[src/rtl/pkt_tx_pkg.sv]
// Shared definitions for the packet transmitter: stream width, header field
// positions, FSM state encoding and word packing helpers.
package pkt_tx_pkg;

  localparam int BLOCK_SIZE = 32;

  localparam int LEN_HI  = 29;
  localparam int LEN_LO  = 24;
  localparam int PORT_HI = 9;
  localparam int PORT_LO = 8;
  localparam int SEQ_HI  = 31;
  localparam int SEQ_LO  = 16;
  localparam int IDX_HI  = 5;
  localparam int IDX_LO  = 0;

  localparam int HDR_WORDS = 6;

  typedef enum logic [3:0] {
    ST_IDLE,
    ST_HDR0,
    ST_HDR1,
    ST_HDR2,
    ST_HDR3,
    ST_HDR4,
    ST_HDR5,
    ST_PAYLOAD,
    ST_GAP
  } packet_tx_state_t;

  function automatic logic [BLOCK_SIZE-1:0] pack_hdr0(input logic [5:0] len,
                                                      input logic [1:0] dest);
    logic [BLOCK_SIZE-1:0] w;
    w                  = '0;
    w[LEN_HI:LEN_LO]   = len;
    w[PORT_HI:PORT_LO] = dest;
    return w;
  endfunction

  function automatic logic [BLOCK_SIZE-1:0] pack_port(input logic [1:0] port);
    logic [BLOCK_SIZE-1:0] w;
    w                  = '0;
    w[PORT_HI:PORT_LO] = port;
    return w;
  endfunction

  function automatic logic [BLOCK_SIZE-1:0] pack_payload(input logic [15:0] seq,
                                                         input logic [5:0]  idx);
    logic [BLOCK_SIZE-1:0] w;
    w                = '0;
    w[SEQ_HI:SEQ_LO] = seq;
    w[IDX_HI:IDX_LO] = idx;
    return w;
  endfunction

endpackage

[src/rtl/pkt_tx.sv]
// Packet transmitter: accepts one request, then serialises six header words
// and len payload words onto a valid/ready stream, followed by an idle gap.
//
// state   | meaning
// --------+----------------------------------------------------------
// IDLE    | req_ready high, waiting for a request
// HDR0    | len/dest word presented, sop=1
// HDR1    | dest MAC high half (reserved, zero)
// HDR2    | src port word
// HDR3    | src MAC high half (reserved, zero)
// HDR4    | t_start timestamp captured at accept
// HDR5    | timestamp frozen when HDR4 transferred; eop if len=0
// PAYLOAD | payload words {seq, index}; eop on the last
// GAP     | tx_valid low for GAP_CYCLES cycles before returning to IDLE
module pkt_tx
  import pkt_tx_pkg::*;
#(
  parameter int GAP_CYCLES = 1,
  parameter int BLOCK_SIZE = pkt_tx_pkg::BLOCK_SIZE
) (
  input  logic                  clk,
  input  logic                  reset,
  input  logic                  req_valid,
  output logic                  req_ready,
  input  logic [1:0]            req_dest,
  input  logic [1:0]            req_src,
  input  logic [5:0]            req_len,
  input  logic [31:0]           timer,
  output logic                  tx_valid,
  input  logic                  tx_ready,
  output logic [BLOCK_SIZE-1:0] tx_data,
  output logic                  tx_sop,
  output logic                  tx_eop,
  output logic                  busy,
  output logic [31:0]           pkt_count
);

  localparam int GAP_W = (GAP_CYCLES > 1) ? $clog2(GAP_CYCLES) : 1;

  packet_tx_state_t state;
  logic [1:0]       dest_r;
  logic [1:0]       src_r;
  logic [5:0]       len_r;
  logic [31:0]      t_start;
  logic [5:0]       idx;
  logic [15:0]      seq;
  logic [GAP_W-1:0] gap_cnt;
  logic             xfer;

  assign xfer = tx_valid && tx_ready;

  always_ff @(posedge clk) begin
    if (reset) begin
      state     <= ST_IDLE;
      req_ready <= 1'b0;
      tx_valid  <= 1'b0;
      tx_data   <= '0;
      tx_sop    <= 1'b0;
      tx_eop    <= 1'b0;
      busy      <= 1'b0;
      pkt_count <= '0;
      seq       <= '0;
      dest_r    <= '0;
      src_r     <= '0;
      len_r     <= '0;
      t_start   <= '0;
      idx       <= '0;
      gap_cnt   <= '0;
    end else begin
      case (state)
        ST_IDLE: begin
          if (req_valid && req_ready) begin
            dest_r    <= req_dest;
            src_r     <= req_src;
            len_r     <= req_len;
            t_start   <= timer;
            state     <= ST_HDR0;
            req_ready <= 1'b0;
            busy      <= 1'b1;
            tx_valid  <= 1'b1;
            tx_data   <= pack_hdr0(req_len, req_dest);
            tx_sop    <= 1'b1;
            tx_eop    <= 1'b0;
          end else begin
            req_ready <= 1'b1;
          end
        end
        ST_HDR0: if (xfer) begin
          state   <= ST_HDR1;
          tx_data <= '0;
          tx_sop  <= 1'b0;
        end
        ST_HDR1: if (xfer) begin
          state   <= ST_HDR2;
          tx_data <= pack_port(src_r);
        end
        ST_HDR2: if (xfer) begin
          state   <= ST_HDR3;
          tx_data <= '0;
        end
        ST_HDR3: if (xfer) begin
          state   <= ST_HDR4;
          tx_data <= t_start;
        end
        // The HDR5 stamp is sampled once here and held through any stall.
        ST_HDR4: if (xfer) begin
          state   <= ST_HDR5;
          tx_data <= timer;
          tx_eop  <= (len_r == 6'd0);
        end
        ST_HDR5: if (xfer && (len_r != 6'd0)) begin
          state   <= ST_PAYLOAD;
          idx     <= 6'd0;
          tx_data <= pack_payload(seq, 6'd0);
          tx_eop  <= (len_r == 6'd1);
        end
        ST_PAYLOAD: if (xfer && !tx_eop) begin
          idx     <= idx + 6'd1;
          tx_data <= pack_payload(seq, idx + 6'd1);
          tx_eop  <= ((idx + 6'd1) == (len_r - 6'd1));
        end
        ST_GAP: begin
          if (gap_cnt == '0) begin
            state     <= ST_IDLE;
            busy      <= 1'b0;
            req_ready <= 1'b1;
          end else begin
            gap_cnt <= gap_cnt - 1'b1;
          end
        end
        default: begin
          state    <= ST_IDLE;
          busy     <= 1'b0;
          tx_valid <= 1'b0;
        end
      endcase

      // Packet completion overrides the per-state updates above.
      if (xfer && tx_eop) begin
        pkt_count <= pkt_count + 32'd1;
        seq       <= seq + 16'd1;
        tx_valid  <= 1'b0;
        tx_data   <= '0;
        tx_sop    <= 1'b0;
        tx_eop    <= 1'b0;
        if (GAP_CYCLES > 0) begin
          state   <= ST_GAP;
          gap_cnt <= GAP_W'(GAP_CYCLES - 1);
        end else begin
          state     <= ST_IDLE;
          busy      <= 1'b0;
          req_ready <= 1'b1;
        end
      end
    end
  end

endmodule

[config.mk]
export PLATFORM = asap7
export DESIGN_NAME = pkt_tx
export DESIGN_NICKNAME = d
export VERILOG_FILES = /design/src/rtl/pkt_tx_pkg.sv /design/src/rtl/pkt_tx.sv
export SDC_FILE = /design/constraint.sdc
export NUM_CORES = 1
export LEC_CHECK = 0
export BUFFER_PORTS_ARGS = -buffer_cell BUFx4_ASAP7_75t_R
export CORE_ASPECT_RATIO = 0.9
export CORE_MARGIN = 2
export CORE_UTILIZATION = 51
export CORNER = TC
export DETAILED_ROUTE_END_ITERATION = 6
export GPL_TIMING_DRIVEN = 0
export MAX_ROUTING_LAYER = M5
export PLACE_DENSITY = 0.74
export SLEW_MARGIN = 20
export SYNTH_ARGS = -nofsm -noshare
export SYNTH_HDL_FRONTEND = slang
export SYNTH_SLANG_ARGS = --single-unit
[constraint.sdc]
# times in ps, capacitances in fF
create_clock -name clk -period 870 [get_ports clk]
set_input_delay 174 -clock clk [delete_from_list [all_inputs] [get_ports clk]]
set_output_delay 174 -clock clk [all_outputs]
set_load 1 [all_outputs]
==> results of run 1 <==
==> sequential cells by signal, summed over array words and instances, names as in the netlist, 2 cells and up <==
signal and cells:
pkt_count 32, src_r 2, tx_data 32, t_start 32
len_r 6, state 4, seq 16, idx 6
==> per-stage QoR <==
| step | power (mW) | hold slack, ps | worst slack (ps) | util [%] | cell area (um2) |
|---|---|---|---|---|---|
| after global placement | 0.525 | 58.2 | 429 | 59.7 | 118 |
| final | 0.759 | 60.5 | 479 | 63.1 | 124 |
| after CTS | 0.762 | 60.3 | 477 | 63.1 | 124 |
| after detailed placement | 0.526 | 59.6 | 429 | 59.7 | 118 |
| after global routing | 0.780 | 62.2 | 467 | 63.1 | 124 |
| after floorplan | 0.457 | 53.4 | 478 | - | 103 |
==> logic make-up (layout without fill, tap and decap cells) <==
group           Yosys count  in the layout
compound gates          183            183
simple gates            257            257
buf+inv                 178            323
xor+xnor                 33             33
flops                   135            135
==> cell type report <==
cell class | instances | area (um2) | share of cell area [%]
Multi-Input combinational cell | 473 | 53.7 | 43.1
Sequential cell | 135 | 39.4 | 31.6
Timing Repair Buffer | 113 | 11.5 | 9.26
Clock buffer | 28 | 6.52 | 5.23
Buffer | 64 | 5.16 | 4.15
Inverter | 114 | 5.03 | 4.04
Tap cell | 98 | 2.86 | 2.30
Clock inverter | 4 | 0.321 | 0.258
==> routing by layer <==
metal / GRT usage (%) / share of wire [%] / vias to the layer above
M7: - / 0 / -
M3: 15.1 / 43 / 478
M4: 3.41 / 12 / 92
M1: - / - / 3039
M2: 20.4 / 41 / 4128
M5: 2.69 / 3.9 / 0
M6: - / 0 / 0
==> report_power, final <==
group          total, mW  switching [mW]  internal (mW)  leakage, nW
registers          0.267          0.0136          0.253         29.9
logic              0.254           0.114          0.140         85.1
clock network      0.239          0.0781          0.161         10.3
total              0.759           0.205          0.554          125
==> layout by cell type, fill, tap and decap left out, types with 26 or more instances in the layout <==
cell type,count
BUFx2,50
AND3x1,29
OR2x2,47
OR4x1,39
NAND2x1,26
BUFx4,114
DFFHQNx1,135
INVx1,113
OR3x1,30
OA211x2,78
==> final timing paths <==
kind,start,endpoint,cells after the start,slack [ps]
setup / recovery,tx_eop,tx_eop,3,479
hold / removal,seq[13],seq[13],1,60
setup reg to reg,state[2],t_start[28],7,537
hold reg to reg,seq[13],seq[13],1,60
==> critical path: stages, from the launching register on <==
cell,delay (ps)
DFFHQNx1,49
BUFx2,32
INVx1,20
BUFx4,31
==> flow_metrics.tcl, run 1 <==
set metrics [dict create \
    wl_m4_um 280 \
    track_usage_pct 11.0 \
    syn_inst 786 \
    synth_flop_cell "DFFHQNx1" \
    die-height_um 17.5 \
    row_count 49 \
    cellPowerDensity_nw_per_um2 6100 \
    critPathKind "reg -> out" \
    post-route-min-period_ps 391 \
    cp-start-kind "flop" \
    max_cap_violations 0 \
    drt_iter0_markers 233 \
    cts_buffer_depth 2 \
    outcome "finished clean" \
    via_per_inst 7.52 \
    yosys.cell_count.top_type "DFFHQNx1" \
    io_pins 115 \
    route.detailed.drc 0 \
    cts_sinks 135 \
    placed_cells 997 \
    hp-class "reg -> reg" \
    cts_tree "done" \
    synth-compound-area-share_pct 23.3 \
    post-route-period-util_pct 44.9 \
    hpwl_um 1820 \
    cts_buffers 17 \
    postCtsSetupBuffers 0 \
    syn_nets 832 \
    nets 964 \
    wl_per_cell_um 2.30 \
    synthAdderAreaFrac_pct 0 \
    drive_gt1_share_pct 46.1 \
    synth_area_leaders "DFFHQNx1 (38%), OA211x2 (8.8%), INVx1 (4.8%), OR2x2 (4.0%), OR4x1 (3.9%)" \
    ant_nets 0 \
    synth-async-reset-ratio_pct 0 \
    overflow 0 \
    finalSetupViolations 0 \
    crit_required_ps 696 \
    final-instance-count-excl-fill 1029 \
    ys_ff_latch 135 \
    fmax_ghz 2.56 \
    p_leak_nw 125 \
    synth_top_area_share_pct 38.1 \
    syn2layout_area_growth_pct 20.6 \
    cts_resized 0 \
    yosysWarnings 1 \
    dr_total_vias 7737 \
    peakVddDrop_mv 2.55 \
    synth_top_cell_by_area "DFFHQNx1" \
    initial_core_util_pct 52.4 \
    synth_area_um2 103 \
    ys_top_cells_by_count "DFFHQNx1 (135), INVx1 (113), OA211x2 (78)" \
    m2_length_um 963 \
    synth_seq_area_share_pct 38.1 \
    postSynthAreaPerCell_um2 0.131 \
    hold_violations 0 \
    synth_comb_area_leader "simple AND/OR/NAND/NOR gates" \
    rsz0062_at_grt "false" \
    worstMarginPinSlew_ps 87.5 \
    wl_m3_um 1030 \
    ctsRootBufferMaster "BUFx4" \
    synth-simple-area-share_pct 23.6 \
    worstSetupEndpointType "output port" \
    slew_viol_final 0 \
    finalSetupTns_ps 0 \
    synth_xor_xnor_area_share_pct 5.17 \
    grt_pass1_vias 6786 \
    synth_cell_types 41 \
    grt_pass1_wl_um 3610 \
    place_congestion 0.629 \
    grt_max_degree 17 \
    path_clk_slew_ps 15 \
    dieArea_um2 332 \
    diodes 0 \
    die_x_um 19.0 \
    crit_arrival_ps 217 \
    cp_max_fo 9 \
    port_buffers 113 \
    skew_ps 5.16 \
    finalWirelength_um 2370 \
    cts.htree.levels 4 \
    hold_buffers 0 \
    drt_pre_antenna_iters 4 \
    slew_headroom_pct 72.7 \
    core_area_um2 197 \
    n_fill_cell 1024 \
    insertion_delay_ps 85 \
]
(Power assumes the default switching activity.)
==> run 2, diff against run 1 <==
--- a/config.mk
+++ b/config.mk
@@ -5,6 +5,7 @@
 export SDC_FILE = /design/constraint.sdc
 export NUM_CORES = 1
 export LEC_CHECK = 0
+export ABC_AREA = 1
 export BUFFER_PORTS_ARGS = -buffer_cell BUFx4_ASAP7_75t_R
 export CORE_ASPECT_RATIO = 0.9
 export CORE_MARGIN = 2
@@ -13,7 +14,7 @@
 export DETAILED_ROUTE_END_ITERATION = 6
 export GPL_TIMING_DRIVEN = 0
 export MAX_ROUTING_LAYER = M5
-export PLACE_DENSITY = 0.74
+export PLACE_DENSITY = 0.76
 export SLEW_MARGIN = 20
 export SYNTH_ARGS = -nofsm -noshare
 export SYNTH_HDL_FRONTEND = slang
==> constraint.sdc (replaced) <==
# times in ps, capacitances in fF
create_clock -name clk -period 332 [get_ports clk]
set_input_delay 66.4 -clock clk [delete_from_list [all_inputs] [get_ports clk]]
set_output_delay 66.4 -clock clk [all_outputs]
set_load 1 [all_outputs]
==> flow_metrics.tcl, run 2 <==
set metrics [dict create \
    skew_ps 5.88 \
    port_buffers 113 \
    core_area_um2 213 \
    ctsRootBufferMaster "BUFx4" \
    ff_latch_area_um2 39.4 \
    reg_top3 "pkt_count: 32 flops, t_start: 32 flops, tx_data: 32 flops" \
    ant_nets 0 \
    cp-start-kind "flop" \
    slowest_stage "DFFHQNx1" \
    synth_cell_types 37 \
    cts_buffers 17 \
    slew_viol_final 0 \
    path_buf_inv 2 \
    finalWirelength_um 2490 \
    ys_ff_latch 135 \
    crit_required_ps 402 \
    peakVddDrop_mv 7.01 \
    track_usage_pct 11.1 \
    dr_total_vias 8128 \
    cp_cell_sequence "NAND2x1, NOR2x1, AND2x2, INVx2, BUFx2, OA211x2" \
    worstMarginPinSlew_ps 79.2 \
    diodes 0 \
    row_count 51 \
    grt_max_degree 17 \
    cellPowerDensity_nw_per_um2 14100 \
    io_pins 115 \
    synth_area_leaders "DFFHQNx1 (36%), NAND2x1 (7.4%), OA21x2 (7.4%), AOI21x1 (7.0%), NOR2x1 (6.3%)" \
    drt_iter0_markers 191 \
    cp_top_family "simple AND/OR/NAND/NOR gates" \
    grt_pass1_vias 7671 \
    die-height_um 18.0 \
    yosysWarnings 1 \
    syn_nets 964 \
    cts_sinks 135 \
    critPathKind "reg -> reg" \
    wl_per_cell_um 2.14 \
    cts.htree.levels 4 \
    layout_common_cells "INVx1 (151), DFFHQNx1 (134), BUFx4 (114), NAND2x1 (94), OA21x2 (80)" \
    final_common_cell "INVx1" \
    syn2layout_area_growth_pct 20.0 \
    worstSetupEndpointType "flop" \
    synth-async-reset-ratio_pct 0 \
    crit_arrival_ps 394 \
    nets 1096 \
    synth_flop_cell "DFFHQNx1" \
    hp-class "in -> reg" \
    overflow 0 \
    rrSetupSlack_ps 8 \
    synth_top_cell_by_area "DFFHQNx1" \
    yosys.cell_count.top_type "INVx1" \
    p_leak_nw 131 \
    grt_pass1_wl_um 3880 \
    die_x_um 19.5 \
    ys_top_cells_by_count "INVx1 (151), DFFHQNx1 (135), NAND2x1 (94)" \
    post-route-min-period_ps 324 \
    n_fill_cell 1141 \
    slew_headroom_pct 75.2 \
    finalSetupTns_ps 0 \
    holdWs_ps 9.74 \
    insertion_delay_ps 85 \
    path_clk_slew_ps 20 \
    rsz0062_at_grt "true" \
    dieArea_um2 350 \
    cts_tree "done" \
    synth_seq_area_share_pct 35.6 \
    fmax_ghz 3.09 \
    post-route-period-util_pct 97.6 \
    hold_buffers 0 \
    synth_area_um2 110 \
    initial_core_util_pct 51.9 \
    hpwl_um 1920 \
    drt_pre_antenna_iters 4 \
    power_mw 1.87 \
    cts_buffer_depth 2 \
    place_congestion 0.613 \
    max_cap_violations 0 \
    via_per_inst 6.98 \
    syn_inst 918 \
    hold_violations 0 \
    synth_top_area_share_pct 35.6 \
    critPathMaxStageDelay_ps 75 \
    drive_gt1_share_pct 31.9 \
    multi_input_area_um2 60.1 \
    cp_max_fo 10 \
    route.detailed.drc 0 \
    finalSetupViolations 0 \
    outcome "finished clean" \
    postSynthAreaPerCell_um2 0.120 \
]
run 2: changes by cell type in the layout (fill, tap and decap cells not counted), sizes merged, moves of 15 or more:
cell | before | now
OR4 | 45 | 3
OR2 | 48 | 0
NOR2 | 14 | 86
OR5 | 18 | 0
XNOR2 | 24 | 5
OR3 | 31 | 16
INV | 118 | 164
AO21 | 5 | 62
OA21 | 11 | 80
AOI21 | 10 | 66
NAND2 | 26 | 95
BUF | 205 | 185
OA211 | 78 | 9
run 2: logic make-up after synthesis:
group | count (synthesis) | share of synthesized area (%)
flip-flops | 135 | 35.6
buffers and inverters | 204 | 9.93
AO/OA/AOI/OAI | 282 | 28.2
AND/OR/NAND/NOR | 285 | 24.5
XOR/XNOR | 12 | 1.74
run 2: path summary, 6_finish.rpt:
path,from,endpoint,cells after the start
hold / removal,timer[12],t_start[12],2
setup reg to reg,state[0],len_r[0],6
setup / recovery,state[0],len_r[0],6
hold reg to reg,pkt_count[24],pkt_count[24],1
run 2: cell type report:
type	instances	area share, %
Buffer	44	2.86
Clock buffer	28	5.40
Clock inverter	4	0.341
Inverter	160	5.41
Multi-Input combinational cell	579	45.3
Sequential cell	135	29.7
Tap cell	102	2.24
Timing Repair Buffer	113	8.70
run 2: routing by layer:
layer  track usage (%)  wire length (um)  share of wire (%)
M7                   -                 0                  0
M6                   -                 0                  0
M5                2.59                99                4.0
M3                16.9              1190                 48
M2                19.2               995                 40
M4                2.83               205                8.2
run 2: what timing repair did:
| action | 4_1_cts | 5_1_grt |
|---|---|---|
| resized for setup | 0 | 1 |
| setup buffers | 0 | 0 |
| endpoints found under the setup margin | 0 | 48 |
run 2: power breakdown:
group / switching (mW) / leakage, nW / internal [mW]
registers: 0.0321 / 29.8 / 0.580
clock network: 0.220 / 11.7 / 0.471
logic: 0.319 / 89.7 / 0.248
run 2: through the flow:
stage               util (%)  instance area [um2]  setup WS, ps  std cells
floorplan                  -                  110          41.5        918
global placement        58.8                  125          9.55       1133
detailed placement      58.8                  125          9.25       1133
CTS                     62.3                  133          8.14       1165
global route            62.3                  133        -0.469       1165
finish                  62.3                  133          7.96       1165
==> run 3, diff against run 2 <==
--- a/config.mk
+++ b/config.mk
@@ -9,12 +9,11 @@
 export BUFFER_PORTS_ARGS = -buffer_cell BUFx4_ASAP7_75t_R
 export CORE_ASPECT_RATIO = 0.9
 export CORE_MARGIN = 2
-export CORE_UTILIZATION = 51
+export CORE_UTILIZATION = 40
 export CORNER = TC
 export DETAILED_ROUTE_END_ITERATION = 6
 export GPL_TIMING_DRIVEN = 0
 export MAX_ROUTING_LAYER = M5
-export PLACE_DENSITY = 0.76
 export SLEW_MARGIN = 20
 export SYNTH_ARGS = -nofsm -noshare
 export SYNTH_HDL_FRONTEND = slang
==> constraint.sdc (replaced) <==
# times in ps, capacitances in fF
create_clock -name clk -period 332 [get_ports clk]
set_input_delay 83 -clock clk [delete_from_list [all_inputs] [get_ports clk]]
set_output_delay 83 -clock clk [all_outputs]
set_load 1 [all_outputs]
==> flow_metrics.tcl, run 3 (same netlist as run 2, synthesis figures left out) <==
set metrics [dict create \
    pre_cts_ws_ps -8.54 \
    die_x_um 21.5 \
    final_common_cell "INVx1" \
    core_area_um2 268 \
    min_to "t_start[20]" \
    ant_nets 0 \
    via_per_inst 6.86 \
    hp-start "timer[20]" \
    finalWirelength_um 2700 \
    worstSetupEndpointType "flop" \
    intPower_mw 1.19 \
    switching_share_pct 33.0 \
    max_cap_violations 0 \
    dr_total_vias 8069 \
    drt_pre_antenna_iters 3 \
    io_pins 115 \
    hp-class "in -> reg" \
    rrSetupSlack_ps 10 \
    hold_violations 0 \
    placed_cells 1145 \
    reg_top3 "pkt_count: 32 flops, t_start: 32 flops, tx_data: 32 flops" \
    power_mw 1.78 \
    power_frac_seq_pct 34.5 \
    postCtsSetupBuffers 0 \
    cts.htree.levels 4 \
    drt_iter0_markers 172 \
    cpMostUsedCell "NOR2x2" \
    power_frac_comb_pct 32.1 \
    syn2layout_area_growth_pct 19.8 \
    drive_gt1_share_pct 32.1 \
    ctsRootBufferMaster "BUFx4" \
    nets 1096 \
    worstMarginPinSlew_ps 75.5 \
    die-height_um 19.8 \
    place_area_um2 125 \
    path_clk_slew_ps 18 \
    final-instance-count-excl-fill 1177 \
    layout_common_cells "INVx1 (151), DFFHQNx1 (134), BUFx4 (114), NAND2x1 (93), OA21x2 (80)" \
    port_buffers 113 \
    grt_pass1_wl_um 4060 \
    cp_top_family "simple AND/OR/NAND/NOR gates" \
    track_usage_pct 9.96 \
    critPathMaxStageDelay_ps 80 \
    crit_required_ps 400 \
    route.detailed.drc 0 \
    initial_core_util_pct 41.1 \
    cellPowerDensity_nw_per_um2 13400 \
    peakVddDrop_mv 4.81 \
    hold_buffers 0 \
    ff2ff_path_depth 10 \
    slew_headroom_pct 76.4 \
    critPathKind "reg -> reg" \
    slew_viol_final 0 \
    finalSetupViolations 0 \
    cts_buffers 17 \
    cp-start-kind "flop" \
    fmax_ghz 3.11 \
    r2r-end "tx_data[9]" \
    diodes 0 \
    outcome "finished clean" \
    overflow 0 \
    final_util_pct 49.3 \
    insertion_delay_ps 86 \
    min_delay_path_depth 2 \
    post-route-min-period_ps 322 \
    p_sw_uw 587 \
    place_congestion 0.606 \
    rsz0062_at_grt "true" \
    cts_sinks 135 \
    post-route-period-util_pct 96.9 \
    p_leak_nw 129 \
    cts_tree "done" \
    wl_per_cell_um 2.29 \
    crit_arrival_ps 390 \
    dieArea_um2 425 \
    cts_buffer_depth 2 \
    path_buf_inv 3 \
    fin_area_um2 132 \
    skew_ps 6.48 \
    reg2reg_from "state[1]" \
    clockPowerShare_pct 33.5 \
    row_count 57 \
    grt_pass1_vias 7215 \
    hpwl_um 2110 \
    finalWorstSetupSlack_ps 10.2 \
    cp_cell_sequence "NOR2x2, NOR2x2, AND2x2, INVx1, OAI21x1, INVx2, AND2x4, BUFx6f, NAND2x1, AOI21x1" \
    slowest_stage "DFFHQNx2" \
    grt_max_degree 17 \
    cp_max_fo 10 \
]
## run 3: what timing repair did
action,in CTS,in global routing
setup endpoints to repair,0,33
hold endpoints to repair,0,0
gates resized for setup,0,3
## run 3: worst max-delay path by stage
stage / startpoint / depth (start not counted) / to / slack (ps)
floorplan: pkt_count[4] / 9 / pkt_count[22] / 42
global placement: tx_ready / 7 / tx_data[7] / -11
detailed placement: tx_ready / 7 / tx_data[6] / -9
CTS: state[1] / 6 / len_r[3] / 5
global route: state[1] / 10 / tx_data[6] / -0.5
finish: state[1] / 10 / tx_data[9] / 10
## run 3: stage by stage
| step | setup TNS, ps | hold slack, ps |
|---|---|---|
| 2_1_floorplan | 0 | 55.5 |
| 3_3_place_gp | -261 | 57.4 |
| 3_5_place_dp | -204 | 58.2 |
| 4_1_cts | 0 | 26.0 |
| 5_1_grt | -1.59 | 21.1 |
| 6_report | 0 | 27.8 |
## run 3: cell type report
class	instances	area, um2
Buffer	44	3.79
Clock buffer	22	5.32
Clock inverter	10	1.50
Fill cell	1433	136
Inverter	160	7.17
Multi-Input combinational cell	579	60.3
Sequential cell	135	39.4
Tap cell	114	3.32
Timing Repair Buffer	113	11.5
## run 3: layer usage
metal	vias to the layer above	global-route usage, %	wire (um)
M1	3257	-	-
M3	387	14.2	1210
M7	-	-	0
M4	95	2.59	213
M6	0	-	0
M5	0	1.94	87
M2	4330	18.6	1190
## run 3: power groups by stage
stage	Combinational, mW	Clock [mW]	Sequential, mW
2_1_floorplan	0.466	0	0.625
3_3_place_gp	0.569	0	0.629
3_5_place_dp	0.570	0	0.629
4_1_cts	0.572	0.600	0.612
5_1_grt	0.597	0.616	0.615
6_report	0.570	0.595	0.613
